This design was run with modified .lib files in place of the original ASAP7 PDK's. Gate delays, capacitances and power were changed (see the excerpt below), so these are not the results of the original ASAP7. The PDK's .lef, .gds and wire RC files are unchanged.

===== src/rtl/exc_ctrl_pkg.sv =====
// Pipeline definitions shared by the exception controller and its users.
// Latency: n/a (types, constants and a helper function only).
// Backpressure: n/a.
package exc_ctrl_pkg;

    // Bit positions inside the decode vector
    localparam int VEC_VLD_BIT = 4;

    // Cause codes
    localparam logic [3:0] CAUSE_TRAP0 = 4'h0;
    localparam logic [3:0] CAUSE_TRAP1 = 4'h1;
    localparam logic [3:0] CAUSE_TRAP2 = 4'h2;
    localparam logic [3:0] CAUSE_TRAP3 = 4'h3;
    localparam logic [3:0] CAUSE_TRAP4 = 4'h4;
    localparam logic [3:0] CAUSE_TRAP5 = 4'h5;
    localparam logic [3:0] CAUSE_TRAP6 = 4'h6;
    localparam logic [3:0] CAUSE_TRAP7 = 4'h7;
    localparam logic [3:0] CAUSE_UNDEF = 4'h8;
    localparam logic [3:0] CAUSE_INT   = 4'hF;

    // Mode encodings for s_u
    localparam logic S_USER  = 1'b1;
    localparam logic S_SUPER = 1'b0;

    // Default handler layout and flush length
    localparam logic [31:0] DEF_VEC_BASE     = 32'h0000_0080;
    localparam int          DEF_VEC_SH       = 3;
    localparam int          DEF_FLUSH_CYCLES = 2;

    typedef enum logic {
        ST_IDLE  = 1'b0,
        ST_FLUSH = 1'b1
    } state_e;

    // Handler entry address; the add wraps at 32 bits.
    function automatic logic [31:0] handler_addr(input logic [31:0] base,
                                                 input logic [3:0]  c,
                                                 input int unsigned sh);
        return base + ({28'b0, c} << sh);
    endfunction

endpackage


===== src/rtl/exc_ctrl_if.sv =====
// Decode-to-exception-controller bus plus the controller's status/redirect outputs.
// Latency: n/a (wires only).
// Backpressure: none; events are single-cycle and ignored while the controller is busy.
//
// master: decode side, drives vector_in/rfe/ext_int/epc_in, observes the rest.
// slave : exc_ctrl, consumes the event inputs, drives mode/flush/redirect/status.
interface exc_ctrl_if;
    logic [4:0]  vector_in;  // [4] exception valid, [3:0] cause
    logic        rfe;        // return-from-exception decoded
    logic        ext_int;    // level-sensitive external interrupt
    logic [31:0] epc_in;     // PC of the instruction carrying the event
    logic        s_u;        // 1 = user, 0 = supervisor
    logic        flush;      // squash IF/ID/EX
    logic        redirect;   // one-cycle fetch redirect pulse
    logic [31:0] target;     // redirect address
    logic [31:0] epc;        // saved exception PC
    logic [3:0]  cause;      // saved cause code
    logic        busy;       // controller not idle

    modport master (
        output vector_in, rfe, ext_int, epc_in,
        input  s_u, flush, redirect, target, epc, cause, busy
    );

    modport slave (
        input  vector_in, rfe, ext_int, epc_in,
        output s_u, flush, redirect, target, epc, cause, busy
    );
endinterface


===== src/rtl/exc_ctrl.sv =====
// Exception/interrupt responder: saves EPC/cause/mode, flushes, redirects fetch; rfe restores.
// Latency: flush rises 1 cycle after acceptance, lasts FLUSH_CYCLES; redirect on the last flush cycle.
// Backpressure: none; all events are dropped while busy (the instructions are being squashed).
//
// Ports: clk, reset (async, active-high); bus (exc_ctrl_if.slave) carries vector_in, rfe,
// ext_int, epc_in in and s_u, flush, redirect, target, epc, cause, busy out.
module exc_ctrl
    import exc_ctrl_pkg::*;
#(
    parameter logic [31:0] VEC_BASE     = DEF_VEC_BASE,
    parameter int          VEC_SH       = DEF_VEC_SH,
    parameter int          FLUSH_CYCLES = DEF_FLUSH_CYCLES,
    parameter logic [3:0]  INT_CAUSE    = CAUSE_INT
) (
    input  logic       clk,
    input  logic       reset,
    exc_ctrl_if.slave  bus
);

    localparam int             CNT_W    = $clog2(FLUSH_CYCLES + 1);
    localparam logic [CNT_W-1:0] CNT_LOAD = CNT_W'(FLUSH_CYCLES - 1);

    state_e            state_q, state_d;
    logic [CNT_W-1:0]  cnt_q, cnt_d;
    logic              s_u_q, s_u_d;
    logic              saved_su_q, saved_su_d;
    logic [31:0]       epc_q, epc_d;
    logic [3:0]        cause_q, cause_d;
    logic [31:0]       target_q, target_d;
    logic              flush_q, flush_d;
    logic              redirect_q, redirect_d;

    logic              take_exc;
    logic              take_int;
    logic              take_rfe;
    logic [3:0]        evt_cause;

    always_comb begin
        state_d    = state_q;
        cnt_d      = cnt_q;
        s_u_d      = s_u_q;
        saved_su_d = saved_su_q;
        epc_d      = epc_q;
        cause_d    = cause_q;
        target_d   = target_q;
        flush_d    = 1'b0;
        redirect_d = 1'b0;

        // Priority: exception > interrupt (user mode only) > rfe
        take_exc  = bus.vector_in[VEC_VLD_BIT];
        take_int  = !take_exc && bus.ext_int && (s_u_q == S_USER);
        take_rfe  = !take_exc && !take_int && bus.rfe;
        evt_cause = take_exc ? bus.vector_in[3:0] : INT_CAUSE;

        case (state_q)
            ST_IDLE: begin
                if (take_exc || take_int) begin
                    epc_d      = bus.epc_in;
                    cause_d    = evt_cause;
                    saved_su_d = s_u_q;
                    s_u_d      = S_SUPER;
                    target_d   = handler_addr(VEC_BASE, evt_cause, VEC_SH);
                end else if (take_rfe) begin
                    s_u_d    = saved_su_q;
                    target_d = epc_q;
                end
                if (take_exc || take_int || take_rfe) begin
                    state_d    = ST_FLUSH;
                    cnt_d      = CNT_LOAD;
                    flush_d    = 1'b1;
                    // A one-cycle flush must redirect in its only cycle.
                    redirect_d = (CNT_LOAD == '0);
                end
            end
            ST_FLUSH: begin
                if (cnt_q == '0) begin
                    state_d = ST_IDLE;
                end else begin
                    cnt_d      = cnt_q - CNT_W'(1);
                    flush_d    = 1'b1;
                    redirect_d = (cnt_d == '0);
                end
            end
            default: begin
                state_d = ST_IDLE;
            end
        endcase
    end

    always_ff @(posedge clk or posedge reset) begin
        if (reset) begin
            state_q    <= ST_IDLE;
            cnt_q      <= '0;
            s_u_q      <= S_SUPER;
            saved_su_q <= S_SUPER;
            epc_q      <= '0;
            cause_q    <= '0;
            target_q   <= '0;
            flush_q    <= 1'b0;
            redirect_q <= 1'b0;
        end else begin
            state_q    <= state_d;
            cnt_q      <= cnt_d;
            s_u_q      <= s_u_d;
            saved_su_q <= saved_su_d;
            epc_q      <= epc_d;
            cause_q    <= cause_d;
            target_q   <= target_d;
            flush_q    <= flush_d;
            redirect_q <= redirect_d;
        end
    end

    assign bus.s_u      = s_u_q;
    assign bus.flush    = flush_q;
    assign bus.redirect = redirect_q;
    assign bus.target   = target_q;
    assign bus.epc      = epc_q;
    assign bus.cause    = cause_q;
    assign bus.busy     = (state_q != ST_IDLE);

endmodule


===== src/flat_wrapper.sv =====
// flat-port wrapper written by rule: the top's interface ports become plain ports
module exc_ctrl_flat import exc_ctrl_pkg::*;
#(
    parameter logic [31:0] VEC_BASE     = DEF_VEC_BASE,
    parameter int          VEC_SH       = DEF_VEC_SH,
    parameter int          FLUSH_CYCLES = DEF_FLUSH_CYCLES,
    parameter logic [3:0]  INT_CAUSE    = CAUSE_INT
)
  (clk, reset, bus_vector_in, bus_rfe, bus_ext_int, bus_epc_in, bus_s_u, bus_flush, bus_redirect, bus_target, bus_epc, bus_cause, bus_busy);
  exc_ctrl_if bus_i ();
  input  logic clk;
  input  logic reset;
  input wire logic [$bits(bus_i.vector_in)-1:0] bus_vector_in;
  input wire logic [$bits(bus_i.rfe)-1:0] bus_rfe;
  input wire logic [$bits(bus_i.ext_int)-1:0] bus_ext_int;
  input wire logic [$bits(bus_i.epc_in)-1:0] bus_epc_in;
  output wire logic [$bits(bus_i.s_u)-1:0] bus_s_u;
  output wire logic [$bits(bus_i.flush)-1:0] bus_flush;
  output wire logic [$bits(bus_i.redirect)-1:0] bus_redirect;
  output wire logic [$bits(bus_i.target)-1:0] bus_target;
  output wire logic [$bits(bus_i.epc)-1:0] bus_epc;
  output wire logic [$bits(bus_i.cause)-1:0] bus_cause;
  output wire logic [$bits(bus_i.busy)-1:0] bus_busy;
  assign bus_i.vector_in = bus_vector_in;
  assign bus_i.rfe = bus_rfe;
  assign bus_i.ext_int = bus_ext_int;
  assign bus_i.epc_in = bus_epc_in;
  assign bus_s_u = bus_i.s_u;
  assign bus_flush = bus_i.flush;
  assign bus_redirect = bus_i.redirect;
  assign bus_target = bus_i.target;
  assign bus_epc = bus_i.epc;
  assign bus_cause = bus_i.cause;
  assign bus_busy = bus_i.busy;
  exc_ctrl #(.VEC_BASE(VEC_BASE), .VEC_SH(VEC_SH), .FLUSH_CYCLES(FLUSH_CYCLES), .INT_CAUSE(INT_CAUSE)) u_core (.clk(clk), .reset(reset), .bus(bus_i));
endmodule

===== config.mk =====
export PLATFORM = asap7
export DESIGN_NAME = exc_ctrl_flat
export DESIGN_NICKNAME = d
export VERILOG_FILES = /design/src/rtl/exc_ctrl_pkg.sv /design/src/rtl/exc_ctrl_if.sv /design/src/rtl/exc_ctrl.sv /design/src/flat_wrapper.sv
export SDC_FILE = /design/constraint.sdc
export NUM_CORES = 1
export LEC_CHECK = 0
export BUFFER_PORTS_ARGS = -buffer_cell BUFx2_ASAP7_75t_R
export CAP_MARGIN = 20
export CORE_ASPECT_RATIO = 0.7
export CORE_MARGIN = 1.5
export CORE_UTILIZATION = 56
export CORNER = TC
export DETAILED_ROUTE_END_ITERATION = 10
export PLACE_DENSITY = 0.86
export SYNTH_ARGS = -nofsm -noshare
export SYNTH_HDL_FRONTEND = slang
export SYNTH_SLANG_ARGS = --single-unit
export TC_NLDM_LIB_FILES = /design/modified/asap7sc7p5t_AO_RVT_TT_nldm_211120.lib /design/modified/asap7sc7p5t_INVBUF_RVT_TT_nldm_220122.lib /design/modified/asap7sc7p5t_OA_RVT_TT_nldm_211120.lib /design/modified/asap7sc7p5t_SIMPLE_RVT_TT_nldm_211120.lib /design/modified/asap7sc7p5t_SEQ_RVT_TT_nldm_220123.lib

===== constraint.sdc =====
# times in ps, capacitances in fF
create_clock -name clk -period 740 [get_ports clk]
set_input_delay 148 -clock clk [delete_from_list [all_inputs] [get_ports clk]]
set_output_delay 148 -clock clk [all_outputs]
set_load 3 [all_outputs]

===== asap7_excerpts/config.mk =====
# From asap7/config.mk (excerpt)
# A value set with ?= is a default, which the design's own settings replace.
export DONT_USE_CELLS          = *x1p*_ASAP7* *xp*_ASAP7*
export DONT_USE_CELLS          += SDF* ICG*
export PLACE_DENSITY ?= 0.60
export MIN_ROUTING_LAYER       ?= M2
export MIN_CLK_ROUTING_LAYER   ?= M4
export MAX_ROUTING_LAYER       ?= M7

===== asap7_excerpts/tech.lef =====
# From asap7/lef/asap7_tech_1x_201209.lef (excerpt)
LAYER M1
  TYPE ROUTING ;
  DIRECTION VERTICAL ;
  PITCH 0.036 ;
  WIDTH 0.018 ;
END M1
LAYER M2
  TYPE ROUTING ;
  DIRECTION HORIZONTAL ;
  WIDTH 0.018 ;
  PITCH 0.045 0.036 ;
END M2
LAYER M3
  TYPE ROUTING ;
  DIRECTION VERTICAL ;
  PITCH 0.036 ;
  WIDTH 0.018 ;
END M3
LAYER M4
  TYPE ROUTING ;
  DIRECTION HORIZONTAL ;
  PITCH 0.048 ;
  WIDTH 0.024 ;
END M4
LAYER M5
  TYPE ROUTING ;
  DIRECTION VERTICAL ;
  PITCH 0.048 ;
  WIDTH 0.024 ;
END M5
LAYER M6
  TYPE ROUTING ;
  DIRECTION HORIZONTAL ;
  PITCH 0.064 ;
  WIDTH 0.032 ;
END M6
LAYER M7
  TYPE ROUTING ;
  DIRECTION VERTICAL ;
  PITCH 0.064 ;
  WIDTH 0.032 ;
  TYPE ROUTING ;
  DIRECTION VERTICAL ;
END M7
# From asap7/lef/asap7sc7p5t_28_R_1x_220121a.lef (excerpt)
SITE asap7sc7p5t
  CLASS CORE ;
  SIZE 0.054 BY 0.270 ;
END asap7sc7p5t

===== asap7_excerpts/setRC.tcl =====
# From asap7/setRC.tcl (excerpt)
# kohm/um and fF/um, for estimates until the routed wires are extracted.
set_layer_rc -layer M2 -resistance 4.62311E-02 -capacitance 1.84542E-01
set_layer_rc -layer M3 -resistance 3.63251E-02 -capacitance 1.53955E-01
set_layer_rc -layer M4 -resistance 2.03083E-02 -capacitance 1.89434E-01
set_layer_rc -layer M5 -resistance 1.93005E-02 -capacitance 1.71593E-01
set_layer_rc -layer M6 -resistance 1.18619E-02 -capacitance 1.76146E-01
set_layer_rc -layer M7 -resistance 1.25311E-02 -capacitance 1.47030E-01
set_wire_rc -signal -resistance 3.23151E-02 -capacitance 1.73323E-01
set_wire_rc -clock -resistance 5.13971E-02 -capacitance 1.44549E-01

===== asap7_excerpts/modified/cells.lib =====
/* Modified .lib (not the original ASAP7 values) */
/* An excerpt, not the whole library; the values are the modified ones that the flow read. It holds,
   for a selection of cell families, the type with the most total area after synthesis (run 1). It
   also covers part of the worst setup path after synthesis (run 1). Delay tables are given for some
   arcs of that path, cut to the rows and columns near its slews and loads. Where several tables fit
   an arc's edges, the slowest sets its delay; tables that set no delay on this path are left out.
   Further tables are examples, with their first few index points only. Units and nominal
   conditions, the same in each file, are given once. Other cells, attributes and tables are
   omitted. */
/* /design/modified/asap7sc7p5t_AO_RVT_TT_nldm_211120.lib (modified) */
library (asap7sc7p5t_AO_RVT_TT_nldm_211120) {
  delay_model : table_lookup;
  capacitive_load_unit (1,ff);
  leakage_power_unit : "1pW";
  time_unit : "1ps";
  voltage_unit : "1V";
  nom_voltage : 0.7;
  lu_table_template (delay_template_7x7_x1) {
    variable_1 : input_net_transition;
    variable_2 : total_output_net_capacitance;
  }
  power_lut_template (power_template_7x7_x1) {
    variable_1 : input_transition_time;
    variable_2 : total_output_net_capacitance;
  }
  cell (AO21x1_ASAP7_75t_R) {
    area : 0.08748;
    leakage_power () {
      value : 148.026;
    }
    pin (Y) {
      direction : output;
      function : "(A1 * A2) + (B)";
      internal_power () {
        related_pin : "B";
        when : "(!A1 * !A2)";
        rise_power (power_template_7x7_x1) {
          index_1 ("5, 10");
          index_2 ("0.72, 1.44");
          values ( \
            "0.0838898, 0.0872546", \
            "0.080437, 0.0836117" \
          );
        }
      }
    }
    pin (A1) {
      direction : input;
      capacitance : 0.650549;
      rise_capacitance : 0.650549;
      fall_capacitance : 0.64055;
    }
    pin (A2) {
      direction : input;
      capacitance : 0.666923;
      rise_capacitance : 0.666923;
      fall_capacitance : 0.666444;
    }
    pin (B) {
      direction : input;
      capacitance : 0.667762;
      rise_capacitance : 0.660477;
      fall_capacitance : 0.667762;
    }
  }
  cell (AO21x2_ASAP7_75t_R) {
    area : 0.10206;
    pin (Y) {
      direction : output;
      function : "(A1 * A2) + (B)";
      timing () {
        related_pin : "B";
        timing_sense : positive_unate;
        timing_type : combinational;
        when : "(!A1 * A2)";
        cell_fall (delay_template_7x7_x1) {
          index_1 ("10, 20");
          index_2 ("2.88, 5.76");
          values ( \
            "50.89, 60.6115", \
            "55.2567, 64.9825" \
          );
        }
      }
    }
    pin (A1) {
      direction : input;
      capacitance : 0.650917;
      rise_capacitance : 0.650917;
      fall_capacitance : 0.642056;
    }
    pin (A2) {
      direction : input;
      capacitance : 0.669006;
      rise_capacitance : 0.669006;
      fall_capacitance : 0.668536;
    }
    pin (B) {
      direction : input;
      capacitance : 0.669762;
      rise_capacitance : 0.661291;
      fall_capacitance : 0.669762;
    }
  }
}
/* /design/modified/asap7sc7p5t_INVBUF_RVT_TT_nldm_220122.lib (modified) */
library (asap7sc7p5t_INVBUF_RVT_TT_nldm_211120) {
  lu_table_template (delay_template_7x7_x1) {
    variable_1 : input_net_transition;
    variable_2 : total_output_net_capacitance;
  }
  cell (BUFx2_ASAP7_75t_R) {
    area : 0.0729;
    leakage_power () {
      value : 207.368;
    }
    pin (Y) {
      direction : output;
      function : "A";
    }
    pin (A) {
      direction : input;
      capacitance : 0.491537;
      rise_capacitance : 0.491537;
      fall_capacitance : 0.491492;
    }
  }
  cell (BUFx4f_ASAP7_75t_R) {
    area : 0.11664;
    pin (Y) {
      direction : output;
      function : "A";
      timing () {
        related_pin : "A";
        timing_sense : positive_unate;
        timing_type : combinational;
        cell_fall (delay_template_7x7_x1) {
          index_1 ("5, 10");
          index_2 ("2.88, 5.76");
          values ( \
            "21.4211, 25.1167", \
            "23.6292, 27.2049" \
          );
        }
      }
    }
    pin (A) {
      direction : input;
      capacitance : 0.923855;
      rise_capacitance : 0.923855;
      fall_capacitance : 0.92345;
    }
  }
  cell (BUFx6f_ASAP7_75t_R) {
    area : 0.1458;
    pin (Y) {
      direction : output;
      function : "A";
      timing () {
        related_pin : "A";
        timing_sense : positive_unate;
        timing_type : combinational;
        cell_fall (delay_template_7x7_x1) {
          index_1 ("5, 10, 20, 40");
          index_2 ("5.76, 11.52, 23.04");
          values ( \
            "22.0872, 26.6742, 34.8619", \
            "24.3222, 28.9184, 37.1186", \
            "28.6443, 33.241, 41.4217", \
            "36.1148, 40.8712, 49.119" \
          );
        }
      }
    }
    pin (A) {
      direction : input;
      capacitance : 1.10664;
      rise_capacitance : 1.10555;
      fall_capacitance : 1.10664;
    }
  }
  cell (INVx1_ASAP7_75t_R) {
    area : 0.04374;
    leakage_power () {
      value : 69.0644;
    }
    pin (Y) {
      direction : output;
      function : "!A";
      timing () {
        related_pin : "A";
        timing_sense : negative_unate;
        timing_type : combinational;
        cell_rise (delay_template_7x7_x1) {
          index_1 ("5, 10, 20");
          index_2 ("0.72, 1.44, 2.88");
          values ( \
            "7.94322, 11.3174, 17.9118", \
            "10.0043, 13.3583, 19.9098", \
            "13.3322, 17.5589, 24.3393" \
          );
        }
      }
    }
    pin (A) {
      direction : input;
      capacitance : 0.68812;
      rise_capacitance : 0.68812;
      fall_capacitance : 0.687808;
    }
  }
}
/* /design/modified/asap7sc7p5t_OA_RVT_TT_nldm_211120.lib (modified) */
library (asap7sc7p5t_OA_RVT_TT_nldm_211120) {
  lu_table_template (delay_template_7x7_x1) {
    variable_1 : input_net_transition;
    variable_2 : total_output_net_capacitance;
  }
  power_lut_template (power_template_7x7_x1) {
    variable_1 : input_transition_time;
    variable_2 : total_output_net_capacitance;
  }
  cell (OAI22x1_ASAP7_75t_R) {
    area : 0.1458;
    leakage_power () {
      value : 325.496;
    }
    pin (Y) {
      direction : output;
      function : "(!A1 * !A2) + (!B1 * !B2)";
      timing () {
        related_pin : "B1";
        timing_sense : negative_unate;
        timing_type : combinational;
        when : "(A1 * A2 * !B2)";
        cell_rise (delay_template_7x7_x1) {
          index_1 ("5, 10, 20, 40");
          index_2 ("0.72, 1.44");
          values ( \
            "10.8214, 13.3473", \
            "12.0129, 14.5454", \
            "14.3037, 16.8948", \
            "17.8644, 20.9292" \
          );
        }
      }
      internal_power () {
        related_pin : "B2";
        when : "(!A1 * A2 * !B1)";
        rise_power (power_template_7x7_x1) {
          index_1 ("5, 10");
          index_2 ("0.72, 1.44");
          values ( \
            "0.344592, 0.345344", \
            "0.339137, 0.339269" \
          );
        }
      }
    }
    pin (A1) {
      direction : input;
      capacitance : 1.08097;
      rise_capacitance : 1.06476;
      fall_capacitance : 1.08097;
    }
    pin (A2) {
      direction : input;
      capacitance : 1.22028;
      rise_capacitance : 1.22028;
      fall_capacitance : 1.21835;
    }
    pin (B1) {
      direction : input;
      capacitance : 0.988535;
      rise_capacitance : 0.98684;
      fall_capacitance : 0.988535;
    }
    pin (B2) {
      direction : input;
      capacitance : 1.13301;
      rise_capacitance : 1.13301;
      fall_capacitance : 1.11736;
    }
  }
}
/* /design/modified/asap7sc7p5t_SIMPLE_RVT_TT_nldm_211120.lib (modified) */
library (asap7sc7p5t_SIMPLE_RVT_TT_nldm_211120) {
  lu_table_template (delay_template_7x7_x1) {
    variable_1 : input_net_transition;
    variable_2 : total_output_net_capacitance;
  }
  cell (AND3x1_ASAP7_75t_R) {
    area : 0.08748;
    leakage_power () {
      value : 119.904;
    }
    pin (Y) {
      direction : output;
      function : "(A * B * C)";
      timing () {
        related_pin : "A";
        timing_sense : positive_unate;
        timing_type : combinational;
        cell_rise (delay_template_7x7_x1) {
          index_1 ("5, 10");
          index_2 ("0.72, 1.44, 2.88");
          values ( \
            "25.4077, 29.7953, 37.2989", \
            "26.9108, 31.3533, 38.7707" \
          );
        }
      }
    }
    pin (A) {
      direction : input;
      capacitance : 0.737194;
      rise_capacitance : 0.736378;
      fall_capacitance : 0.737194;
    }
    pin (B) {
      direction : input;
      capacitance : 0.691269;
      rise_capacitance : 0.691269;
      fall_capacitance : 0.676376;
    }
    pin (C) {
      direction : input;
      capacitance : 0.690362;
      rise_capacitance : 0.690362;
      fall_capacitance : 0.674096;
    }
  }
  cell (NAND2x1_ASAP7_75t_R) {
    area : 0.08748;
    leakage_power () {
      value : 154.188;
    }
    pin (Y) {
      direction : output;
      function : "(!A) + (!B)";
      timing () {
        related_pin : "A";
        timing_sense : negative_unate;
        timing_type : combinational;
        cell_rise (delay_template_7x7_x1) {
          index_1 ("5, 10, 20");
          index_2 ("0.72, 1.44, 2.88");
          values ( \
            "10.3771, 13.3413, 19.1228", \
            "12.0925, 15.154, 20.9162", \
            "15.7507, 18.7545, 24.5881" \
          );
        }
      }
    }
    pin (A) {
      direction : input;
      capacitance : 1.0793;
      rise_capacitance : 1.0793;
      fall_capacitance : 1.03983;
    }
    pin (B) {
      direction : input;
      capacitance : 1.07946;
      rise_capacitance : 1.07784;
      fall_capacitance : 1.07946;
    }
  }
  cell (OR3x1_ASAP7_75t_R) {
    area : 0.08748;
    leakage_power () {
      value : 254.869;
    }
    pin (Y) {
      direction : output;
      function : "(A) + (B) + (C)";
      timing () {
        related_pin : "C";
        timing_sense : positive_unate;
        timing_type : combinational;
        cell_fall (delay_template_7x7_x1) {
          index_1 ("20, 40, 80");
          index_2 ("1.44, 2.88");
          values ( \
            "57.6921, 67.5286", \
            "63.8728, 73.7774", \
            "72.8944, 83.1429" \
          );
        }
      }
    }
    pin (A) {
      direction : input;
      capacitance : 0.697981;
      rise_capacitance : 0.697981;
      fall_capacitance : 0.695506;
    }
    pin (B) {
      direction : input;
      capacitance : 0.652613;
      rise_capacitance : 0.639257;
      fall_capacitance : 0.652613;
    }
    pin (C) {
      direction : input;
      capacitance : 0.652951;
      rise_capacitance : 0.638348;
      fall_capacitance : 0.652951;
    }
  }
  cell (TIEHIx1_ASAP7_75t_R) {
    area : 0.04374;
    leakage_power () {
      value : 2.05179;
    }
    pin (H) {
      direction : output;
      function : "1";
    }
  }
}
/* /design/modified/asap7sc7p5t_SEQ_RVT_TT_nldm_220123.lib (modified) */
library (asap7sc7p5t_SEQ_RVT_TT_nldm_220123) {
  lu_table_template (delay_template_7x7) {
    variable_1 : input_net_transition;
    variable_2 : total_output_net_capacitance;
  }
  power_lut_template (passive_power_template_7x1) {
    variable_1 : input_transition_time;
  }
  cell (DFFASRHQNx1_ASAP7_75t_R) {
    area : 0.37908;
    leakage_power () {
      value : 579.996;
    }
    pin (QN) {
      direction : output;
      function : "IQN";
      timing () {
        related_pin : "CLK";
        timing_sense : non_unate;
        timing_type : rising_edge;
        cell_rise (delay_template_7x7) {
          index_1 ("5, 10");
          index_2 ("0.72, 1.44, 2.88");
          values ( \
            "48.7217, 53.649, 61.7515", \
            "50.3602, 55.2858, 63.3939" \
          );
        }
      }
    }
    pin (CLK) {
      direction : input;
      capacitance : 0.467528;
      rise_capacitance : 0.467528;
      fall_capacitance : 0.465707;
      internal_power () {
        when : "(!D * !RESETN * !SETN * !QN)";
        rise_power (passive_power_template_7x1) {
          index_1 ("5, 10");
          values ( \
            "0.261674, 0.258826" \
          );
        }
      }
    }
    pin (D) {
      direction : input;
      capacitance : 0.567296;
      rise_capacitance : 0.567296;
      fall_capacitance : 0.564343;
    }
    pin (RESETN) {
      direction : input;
      capacitance : 0.747188;
      rise_capacitance : 0.747188;
      fall_capacitance : 0.744697;
    }
    pin (SETN) {
      direction : input;
      capacitance : 1.09024;
      rise_capacitance : 1.08801;
      fall_capacitance : 1.09024;
    }
    ff (IQN,IQNN) {
      clear : "!SETN";
      clocked_on : "CLK";
      next_state : "!D";
      preset : "!RESETN";
    }
  }
}

# results with the modified .lib
Use of the excerpt's cells after synthesis (run 1)
{ "synth_cells_by_type": {"columns": ["cell", "count", "area_um2"], "rows": [
  ["DFFASRHQNx1", 74, 28.052],
  ["OAI22x1", 28, 4.082],
  ["AO21x1", 41, 3.587],
  ["INVx1", 78, 3.412],
  ["BUFx2", 14, 1.021],
  ["NAND2x1", 6, 0.525],
  ["BUFx6f", 2, 0.292],
  ["AND3x1", 2, 0.175],
  ["BUFx4f", 1, 0.117],
  ["AO21x2", 1, 0.102],
  ["OR3x1", 1, 0.087],
  ["TIEHIx1", 1, 0.044],
  ["other types (9)", 52, 5.395],
  ["total", 301, 46.889]
]} }

Cell delays on the worst setup path before layout (run 1)
No wires, ideal clock.
{ "synth_launch": {"path_kind": "in2reg", "port_arrival_ps": 148.0} }
{ "synth_arcs": {"columns": ["cell", "pins", "edges", "input_slew_ps", "fanout", "output_load_fF", "arc_delay_ps", "out_arrival_ps"], "rows": [
  ["BUFx4f", "A->Y", "fall->fall", 0.0, 6, 5.54, 22.7, 170.7],
  ["AO21x2", "B->Y", "fall->fall", 17.0, 8, 4.99, 61.1, 231.8],
  ["OR3x1", "C->Y", "fall->fall", 38.8, 2, 1.60, 64.6, 296.4],
  ["BUFx6f", "A->Y", "fall->fall", 31.9, 10, 9.52, 36.1, 332.5],
  ["BUFx6f", "A->Y", "fall->fall", 19.6, 10, 9.89, 31.8, 364.3],
  ["OAI22x1", "B1->Y", "fall->rise", 19.5, 1, 0.57, 13.6, 377.9]
]} }
{ "synth_path_end": {"arrival_time_ps": 377.9, "t_required_ps": 713.9, "path_slack_ps": 336.0} }

# results with the modified .lib
==> results of run 1 <==
## layer usage
metal / track usage (%) / routed length, um
M2: 20.3 / 355
M3: 17.0 / 506
M4: 4.52 / 175
M5: 2.65 / 53
M6: 0 / 0
M7: 0 / 0
## final timing paths
path	endpoint	cells past startpoint	start	slack (ps)
min in group asynchronous	u_core.bus.target[29]	2	reset	121
worst max register to register	u_core.bus.epc[8]	5	u_core.bus.s_u	327
worst min-delay path	u_core.bus.target[19]	1	u_core.bus.epc[19]	49
worst max-delay path	u_core.bus.epc[8]	5	bus_vector_in[4]	305
max in group asynchronous	u_core.bus.epc[30]	3	reset	457
worst min register to register	u_core.bus.target[19]	1	u_core.bus.epc[19]	49
## worst register-to-register path, stage delays in order (launching register included)
cell         delay, ps
DFFASRHQNx1         73
INVx2               17
AO21x2             108
NAND2x1             89
BUFx3               71
OA21x2              39
## state kept, by name (all words and copies together), names as in the netlist
register,flops
u_core.bus.target,32
u_core.bus.cause,4
u_core.bus.epc,32
u_core.saved_su_q,1
u_core.cnt_q,2
u_core.bus.flush,1
u_core.bus.redirect,1
u_core.bus.s_u,1
## synthesized netlist by cell type
| cell type | instances |
|---|---|
| OA21x2 | 38 |
| INVx2 | 1 |
| BUFx2 | 14 |
| AOI21x1 | 1 |
| AO21x1 | 41 |
| BUFx3 | 4 |
| OA211x2 | 1 |
| OR3x1 | 1 |
| BUFx4f | 1 |
| AO21x2 | 1 |
| AND3x1 | 2 |
| INVx1 | 78 |
| NAND2x1 | 6 |
| DFFASRHQNx1 | 74 |
| BUFx6f | 2 |
| OAI21x1 | 1 |
| OA22x2 | 1 |
| OAI22x1 | 28 |
| AOI22x1 | 1 |
| TIEHIx1 | 1 |
| AO32x1 | 4 |
## cell usage in the layout, fill, tap and decap left out, drive strengths merged
cell         n
OAI22       28
OR3          1
OA211        1
OA22         1
AND3         2
AO32         4
DFFASRHQN   74
BUF        129
INV         84
OA21        38
OAI21        1
TIEHI       74
NAND2        6
AOI22        1
AOI21        1
AO21        42
## kinds of logic (layout without fill, tap and decap cells)
| family | count (synthesis) | count (layout) | share of synthesized area (%) |
|---|---|---|---|
| buffers and inverters | 100 | 213 | 11.2 |
| flip-flops | 74 | 74 | 59.8 |
| AND/OR/NAND/NOR | 9 | 9 | 1.68 |
| other | 1 | 74 | 0.0933 |
| AO/OA/AOI/OAI | 117 | 117 | 27.2 |
## where the power goes
group	internal, mW	switching (mW)
logic	0.121	0.180
clock network	0.0260	0.0421
registers	0.197	0.0426
## final cells by class
| cell class | count | area (um^2) |
|---|---|---|
| sequential | 74 | 28.1 |
| clock buffer | 11 | 1.11 |
| inverter | 79 | 3.48 |
| multi-input combinational | 126 | 13.5 |
| fill | 389 | 19.5 |
| tap | 54 | 1.57 |
| timing repair buffer | 118 | 8.69 |
| tie | 74 | 3.24 |
| clock inverter | 5 | 0.350 |
==> impl_metrics.toml, run 1 <==
[final_layout]
final_cell_area_um2 = 60.0
final_util_pct = 75.5
area_delta_synth_final_pct = 28.0
layout.cells.non_filler = 541
drive_above_1_share_pct = 36.3
final_nets = 523
antennaDiodeCount = 0

[clock_network]
tritoncts = "built"
clockBufferDepth = 2
clk_pin_slew_ps = 29
clkLatencyLatePin_ps = 77
ctsResizeCount = 0
clock_sinks = 74
postCtsHoldBufs = 0
htreeDepth = 3
cts_setup_buffers = 0
root_buffer = "BUFx4"
numCtsBuffers = 9

[sta]
fin_hold_ws_ps = 48.6
max_freq_mhz = 2300
hold_violations = 0
setup_viol = 0
drv_slew = 0
period_share_pct = 58.8
setup_slack_ps = 305
rsz0062_at_grt = "no"
setup_tns_ps = 0
period_minus_slack_ps = 435
fin_skew_ps = 4.43
worst_pin_slew_ps = 199
relSlewSlack_pct = 37.9

[pwr]
fin_total_pwr_mw = 0.608
power_per_cell_area_nw_per_um2 = 10100
power_leakage_nw = 64.2
ir_worst_vdd_v = 0.00425

[detailed_routing]
antenna_left = 0
vias = 3495
routedWlPerCell_um = 2.02
drtPass1Iterations = 3
drc = 0
dr.first_iter.drc_count = 89
routed_via_density = 6.46
drt-total-wl_mm = 1.09

[logic_synthesis]
syn_area_per_cell_um2 = 0.156
yosysWarnings = 1
synth.area.top_cells = "DFFASRHQNx1 60%, OAI22x1 8.7%, OA21x2 8.3%, AO21x1 7.6%, INVx1 7.3%"
ys_ff_latch = 74
yosys.area.top_type = "DFFASRHQNx1"
syn_inst = 301
yosysSeqAreaShare_pct = 59.8
syn_area_um2 = 46.9
yosysTopAreaCellShare_pct = 59.8
synthDistinctLibCells = 21

[floorplanning]
core_area_um2 = 79.5
die-area_um2 = 148
fp-row-count = 27
die_x_um = 13.9
initial_core_util_pct = 59.0
ios = 113
fp.dieH_um = 10.7

[worst_setup_path]
crit_fanout = 27
critical_path_buf_inv_count = 2
arrival_ps = 494
start_kind = "input pin"
crit_type = "in2reg"
required_ps = 799
cp_slowest_cell = "AO21x2"
cp_top_family = "compound AO/OA/AOI/OAI gates"
critPathCaptureType = "flip-flop"
worstPathCellList = "BUFx2, AO21x2, NAND2x1, BUFx3, OA21x2"
max_stage_delay_ps = 115

[place]
numPlacedInstances = 525
postPlaceCellArea_um2 = 58.6
post-dp-hpwl_um = 817
place_congestion = 0.555
dp_slack_ps = 236
port_buffers = 112

[global_routing]
grt_max_degree = 48
track_usage_pct = 9.05
grt_pass1_vias = 3252
grt_pass1_wl_mm = 1.72
overflow = 0

[status]
status = "finished, final reports clean"

[job]
cap_violations = 0

[hold_path]
hold_class = "reg2reg"
No activity file was read; power rests on OpenSTA's default activity.
==> run 2: changes to the inputs <==
--- a/config.mk
+++ b/config.mk
@@ -5,14 +5,15 @@
 export SDC_FILE = /design/constraint.sdc
 export NUM_CORES = 1
 export LEC_CHECK = 0
+export ABC_AREA = 1
 export BUFFER_PORTS_ARGS = -buffer_cell BUFx2_ASAP7_75t_R
 export CAP_MARGIN = 20
 export CORE_ASPECT_RATIO = 0.7
 export CORE_MARGIN = 1.5
-export CORE_UTILIZATION = 56
+export CORE_UTILIZATION = 48
 export CORNER = TC
 export DETAILED_ROUTE_END_ITERATION = 10
-export PLACE_DENSITY = 0.86
+export PLACE_DENSITY = 0.78
 export SYNTH_ARGS = -nofsm -noshare
 export SYNTH_HDL_FRONTEND = slang
 export SYNTH_SLANG_ARGS = --single-unit
==> constraint.sdc (replaced) <==
# times in ps, capacitances in fF
create_clock -name clk -period 390 [get_ports clk]
set_input_delay 78 -clock clk [delete_from_list [all_inputs] [get_ports clk]]
set_output_delay 78 -clock clk [all_outputs]
set_load 3 [all_outputs]
# results with the modified .lib
==> run 2 against run 1 <==
Compared with the run above:
- register-to-register slack got worse by 220 ps
- clock skew increased by 1.0 ps
- critical endpoint is now bus_flush
- highest routed layer unchanged
- die area increased by 16%
- critical path depth decreased by 3
- design area increased by 3.5%
- hold slack got worse by 28 ps
- setup slack got worse by 230 ps
- largest cell class unchanged
- power increased by 98%
- final cell count increased by 2.6%
- combinational power increased by 81%
- routed wire length decreased by 10%
- clock power increased to 2.5 times the previous value
==> impl_metrics.toml, run 2 <==
[floorplanning]
ios = 113
die_x_um = 15.0
fp-row-count = 30
fp.dieH_um = 11.4
die-area_um2 = 172
core_area_um2 = 97.1
initial_core_util_pct = 50.2

[sta]
fin_skew_ps = 5.45
worst_pin_slew_ps = 169
hold_violations = 0
max_freq_mhz = 3180
setup_tns_ps = 0
rsz0062_at_grt = "no"
setup_viol = 0
relSlewSlack_pct = 47.1
drv_slew = 0
period_minus_slack_ps = 315
period_share_pct = 80.7
setup_slack_ps = 75.2

[clock_network]
cts_setup_buffers = 0
numCtsBuffers = 9
clockBufferDepth = 2
postCtsHoldBufs = 0
ctsResizeCount = 0
clkLatencyLatePin_ps = 77
tritoncts = "built"
htreeDepth = 3
clk_pin_slew_ps = 29
root_buffer = "BUFx4"
clock_sinks = 74

[detailed_routing]
wl_m4_um = 142
wl_m3_um = 415
vias = 3237
antenna_left = 0
dr.first_iter.drc_count = 74
top_layer = "M5"
routedWlPerCell_um = 1.76
drt-total-wl_um = 977
drtPass1Iterations = 3
routed_via_density = 5.83
drc = 0
m2Wirelength_um = 372

[place]
post-dp-hpwl_um = 742
place_congestion = 0.530
port_buffers = 112
dp_slack_ps = 73.3
numPlacedInstances = 539

[logic_synthesis]
ys_ff_latch = 74
synth-main-ff-cell = "DFFASRHQNx1"
syn_inst = 305
syn_area_per_cell_um2 = 0.160
yosysMostFrequentCell = "INVx1"
synth.area.top_cells = "DFFASRHQNx1 58%, OAI22x1 8.4%, OA21x2 8.2%, NAND2x1 7.9%, INVx1 6.9%"
yosysTopAreaCellShare_pct = 57.6
synthDistinctLibCells = 20
syn_area_um2 = 48.7
ys_top_cells_by_count = "77 x INVx1, 74 x DFFASRHQNx1, 44 x NAND2x1"
yosysWarnings = 1
async_flop_share_pct = 100
yosysSeqAreaShare_pct = 57.6
yosys.area.top_type = "DFFASRHQNx1"

[worst_setup_path]
crit_fanout = 6
arrival_ps = 237
critPathCaptureType = "output port"
cp_slowest_cell = "DFFASRHQNx1"
timing.rr.end = "u_core.bus.epc[28]"
worstPathCellList = "INVx1, BUFx2"
endpoint = "bus_flush"
required_ps = 312
max_stage_delay_ps = 88
rr_startpoint = "u_core.bus.s_u"
r2r.worst_path.cells = 5
rrSetupSlack_ps = 103
crit_type = "reg2out"
start_kind = "flip-flop"
startpoint = "u_core.bus.flush"

[hold_path]
hold_class = "in2reg"
holdPathStages = 2

[final_layout]
layout.cells.non_filler = 555
layout_commonest_cell = "BUFx2"
multi_input_area_um2 = 14.5
area_delta_synth_final_pct = 27.6
final_nets = 531
mostFrequentLayoutCells = "112 x BUFx2, 76 x INVx1, 74 x DFFASRHQNx1, 74 x TIEHIx1, 44 x NAND2x1"
nFillCells = 520
antennaDiodeCount = 0
seq_area_um2 = 28.1
drive_above_1_share_pct = 37.0

[global_routing]
grt_pass1_wl_mm = 1.58
track_usage_pct = 7.09
grt_pass1_vias = 3142
overflow = 0
grt_max_degree = 75

[pwr]
ir_worst_vdd_v = 0.00522
power_per_cell_area_nw_per_um2 = 19300
power_leakage_nw = 70.5

[status]
status = "finished, final reports clean"

[job]
cap_violations = 0
run 2: cell count changes after synthesis, moves of 4 or more:
cell	previous run	this run
BUFx12f	0	6
BUFx2	14	4
OR2x2	0	4
NAND2x1	6	44
OAI21x1	1	12
AO32x1	4	0
AO21x1	41	0
run 2: worst min-delay path by stage:
stage / start / to / slack (ps)
final: bus_epc_in[8] / u_core.bus.epc[8] / 21
after global routing: bus_epc_in[9] / u_core.bus.epc[9] / 14
after CTS: bus_epc_in[19] / u_core.bus.epc[19] / 18
after detailed placement: u_core.bus.target[10] / u_core.bus.target[10] / 53
after global placement: u_core.bus.target[20] / u_core.bus.target[20] / 53
after floorplan: u_core.bus.target[0] / u_core.bus.target[0] / 51
run 2: kinds of logic after synthesis:
logic type | synth area share (%)
simple gates | 10.4
other cells | 0.0898
flops | 57.6
compound gates | 19.4
buf+inv | 12.5
run 2: cell type report:
cell class / count / area share, %
tie: 74 / 5.21
clock buffer: 14 / 3.45
tap: 60 / 2.81
timing repair buffer: 117 / 14.1
multi-input combinational: 134 / 23.4
clock inverter: 2 / 0.188
sequential: 74 / 45.1
inverter: 80 / 5.75
run 2: worst max-delay path, delay by kind of cell (launching register included):
kind | cells | cell delay [ps]
DFF | 1 | 88
buffers and inverters | 2 | 71
run 2: per-stage QoR:
stage	hold slack, ps	power (mW)	instance area [um^2]	util [%]
finish	20.6	1.20	62.2	64.0
global placement	52.5	1.04	59.9	61.7
CTS	18.3	1.21	62.2	64.0
floorplan	51.0	0.916	51.9	-
global route	14.3	1.25	62.2	64.0
detailed placement	52.7	1.05	59.9	61.7
run 2: power by group:
part / leakage [nW] / switching, mW / internal [mW]
clock network: 4.57 / 0.0767 / 0.0941
logic: 40.0 / 0.322 / 0.221
registers: 26.0 / 0.112 / 0.376
run 2: per-layer routing:
metal,up-vias,global-route usage [%]
M6,0,0
M5,0,2.66
M4,56,4.87
M3,213,12.3
M2,1742,15.6
M1,1226,-
M7,-,0
==> run 3: changes to the inputs <==
--- a/config.mk
+++ b/config.mk
@@ -10,10 +10,10 @@
 export CAP_MARGIN = 20
 export CORE_ASPECT_RATIO = 0.7
 export CORE_MARGIN = 1.5
-export CORE_UTILIZATION = 48
+export CORE_UTILIZATION = 53
 export CORNER = TC
 export DETAILED_ROUTE_END_ITERATION = 10
-export PLACE_DENSITY = 0.78
+export PLACE_DENSITY = 0.82
 export SYNTH_ARGS = -nofsm -noshare
 export SYNTH_HDL_FRONTEND = slang
 export SYNTH_SLANG_ARGS = --single-unit
==> constraint.sdc (replaced) <==
# times in ps, capacitances in fF
create_clock -name clk -period 290 [get_ports clk]
set_input_delay 58 -clock clk [delete_from_list [all_inputs] [get_ports clk]]
set_output_delay 58 -clock clk [all_outputs]
set_load 3 [all_outputs]
# results with the modified .lib
==> run 3 against run 2 <==
Compared with the run above:
- flip-flop and latch count did not move
- utilization rose by 8.9 points
- die area fell by 7.3%
- power rose by 35%
- highest routed layer unchanged
- routed wire length rose by 3.9%
- register-to-register slack got worse by 73 ps
- setup slack got worse by 53 ps
- sequential share of layout area fell by 2.0 points
- clock-buffer cell count fell by 2
==> impl_metrics.toml, run 3 (synthesized netlist as in run 2, its figures left out) <==
[final_layout]
mostFrequentLayoutCells = "146 x BUFx2, 76 x INVx1, 74 x DFFASRHQNx1, 74 x TIEHIx1, 44 x NAND2x1"
final_nets = 571
drive_above_1_share_pct = 41.6
final_cell_area_um2 = 65.1
layout.cells.non_filler = 592
nFillCells = 461
final_util_pct = 72.9
antennaDiodeCount = 0
layout_commonest_cell = "BUFx2"
area_delta_synth_final_pct = 33.6

[worst_setup_path]
critPathCaptureType = "output port"
required_ps = 232
arrival_ps = 210
crit_fanout = 3
crit_type = "reg2out"
start_kind = "flip-flop"

[pwr]
ir_worst_vdd_v = 0.00655
p_switching_mw = 0.696
fin_total_pwr_mw = 1.63
power_leakage_nw = 75.1
switching_share_pct = 42.7
power_per_cell_area_nw_per_um2 = 25000
p_int_mw = 0.932
seqPwrFrac_pct = 40.1
p_clk_share_pct = 13.6
p_comb_share_pct = 46.3

[clock_network]
tritoncts = "built"
clkLatencyLatePin_ps = 78
clockBufferDepth = 2
numCtsBuffers = 9
htreeDepth = 3
root_buffer = "BUFx4"
clk_pin_slew_ps = 28
ctsResizeCount = 0
clock_sinks = 74

[detailed_routing]
drt-total-wl_mm = 1.02
wl_m4_um = 138
vias = 3461
routedWlPerCell_um = 1.71
dr.first_iter.drc_count = 57
routed_via_density = 5.85
drc = 0
top_layer = "M5"
antenna_left = 0
wl_m3_um = 451
m2Wirelength_um = 386
drtPass1Iterations = 3

[global_routing]
grt_pass1_wl_mm = 1.60
track_usage_pct = 7.83
grt_pass1_vias = 3186
overflow = 0
grt_max_degree = 32

[place]
postPlaceCellArea_um2 = 60.5
place_congestion = 0.537
numPlacedInstances = 543
post-dp-hpwl_um = 773
port_buffers = 112

[floorplanning]
die_x_um = 14.5
initial_core_util_pct = 54.6
fp.dieH_um = 11.0
ios = 113
fp-row-count = 29
die-area_um2 = 159
core_area_um2 = 89.2

[sta]
rsz0062_at_grt = "no"
fin_skew_ps = 5.04
period_share_pct = 92.4
relSlewSlack_pct = 55.8
max_freq_mhz = 3730
worst_pin_slew_ps = 142
setup_tns_ps = 0
hold_violations = 0
period_minus_slack_ps = 268
setup_viol = 0
drv_slew = 0

[job]
cap_violations = 0

[hold_path]
hold_class = "in2async"

[status]
status = "finished, final reports clean"
run 3: changes by cell type in the layout (fill, tap and decap cells not counted), sizes merged:
cell,delta
BUF,+38
INV,+1
run 3: final cells by class:
type | instances | area (um^2) | area share, %
clock buffers | 12 | 1.87 | 2.87
clock inverters | 3 | 0.204 | 0.314
inverters | 80 | 3.57 | 5.49
multi-input cells | 134 | 14.5 | 22.3
flip-flops and latches | 74 | 28.1 | 43.1
well taps | 58 | 1.69 | 2.60
tie cells | 74 | 3.24 | 4.98
repair buffers | 157 | 11.9 | 18.3
run 3: metrics by stage:
step / setup slack [ps] / hold slack, ps
final: 22.0 / 10.3
after detailed placement: 29.9 / 52.8
after floorplan: 4.62 / 51.0
after global routing: 15.1 / 7.45
after CTS: 21.2 / 0.0580
after global placement: 33.7 / 52.5
run 3: routing by layer:
| metal | global-route usage, % | up-vias |
|---|---|---|
| M7 | 0 | - |
| M6 | 0 | 0 |
| M5 | 2.57 | 0 |
| M4 | 4.86 | 58 |
| M3 | 13.7 | 230 |
| M2 | 17.7 | 1868 |
| M1 | - | 1305 |
run 3: final timing paths:
kind | start | endpoint | slack, ps | cells after the start
worst max-delay path | u_core.bus.s_u | bus_s_u | 22 | 2
max in group asynchronous | reset | u_core.bus.target[6] | 199 | 4
worst min-delay path | reset | u_core.bus.target[20] | 10 | 3
worst max register to register | u_core.bus.s_u | u_core.bus.epc[22] | 30 | 5
worst min register to register | u_core.bus.target[20] | u_core.bus.target[20] | 52 | 1
min in group clk | bus_epc_in[21] | u_core.bus.epc[21] | 21 | 3
run 3: critical path, cell delays in order (launching register included):
cell and delay (ps):
DFFASRHQNx1 74, INVx1 24, BUFx2 34
run 3: repair_timing:
| item | 4_1_cts | 5_1_grt |
|---|---|---|
| setup endpoints to repair | 2 | 0 |
| endpoints found under the hold margin | 19 | 19 |
| setup buffers | 1 | 0 |
| hold buffers | 14 | 19 |
run 3: power by group through the flow:
stage	registers, mW	clock network (mW)	logic [mW]
floorplan	0.643	0	0.588
global placement	0.664	0	0.735
detailed placement	0.667	0	0.745
CTS	0.653	0.223	0.758
global route	0.663	0.232	0.795
finish	0.653	0.222	0.754
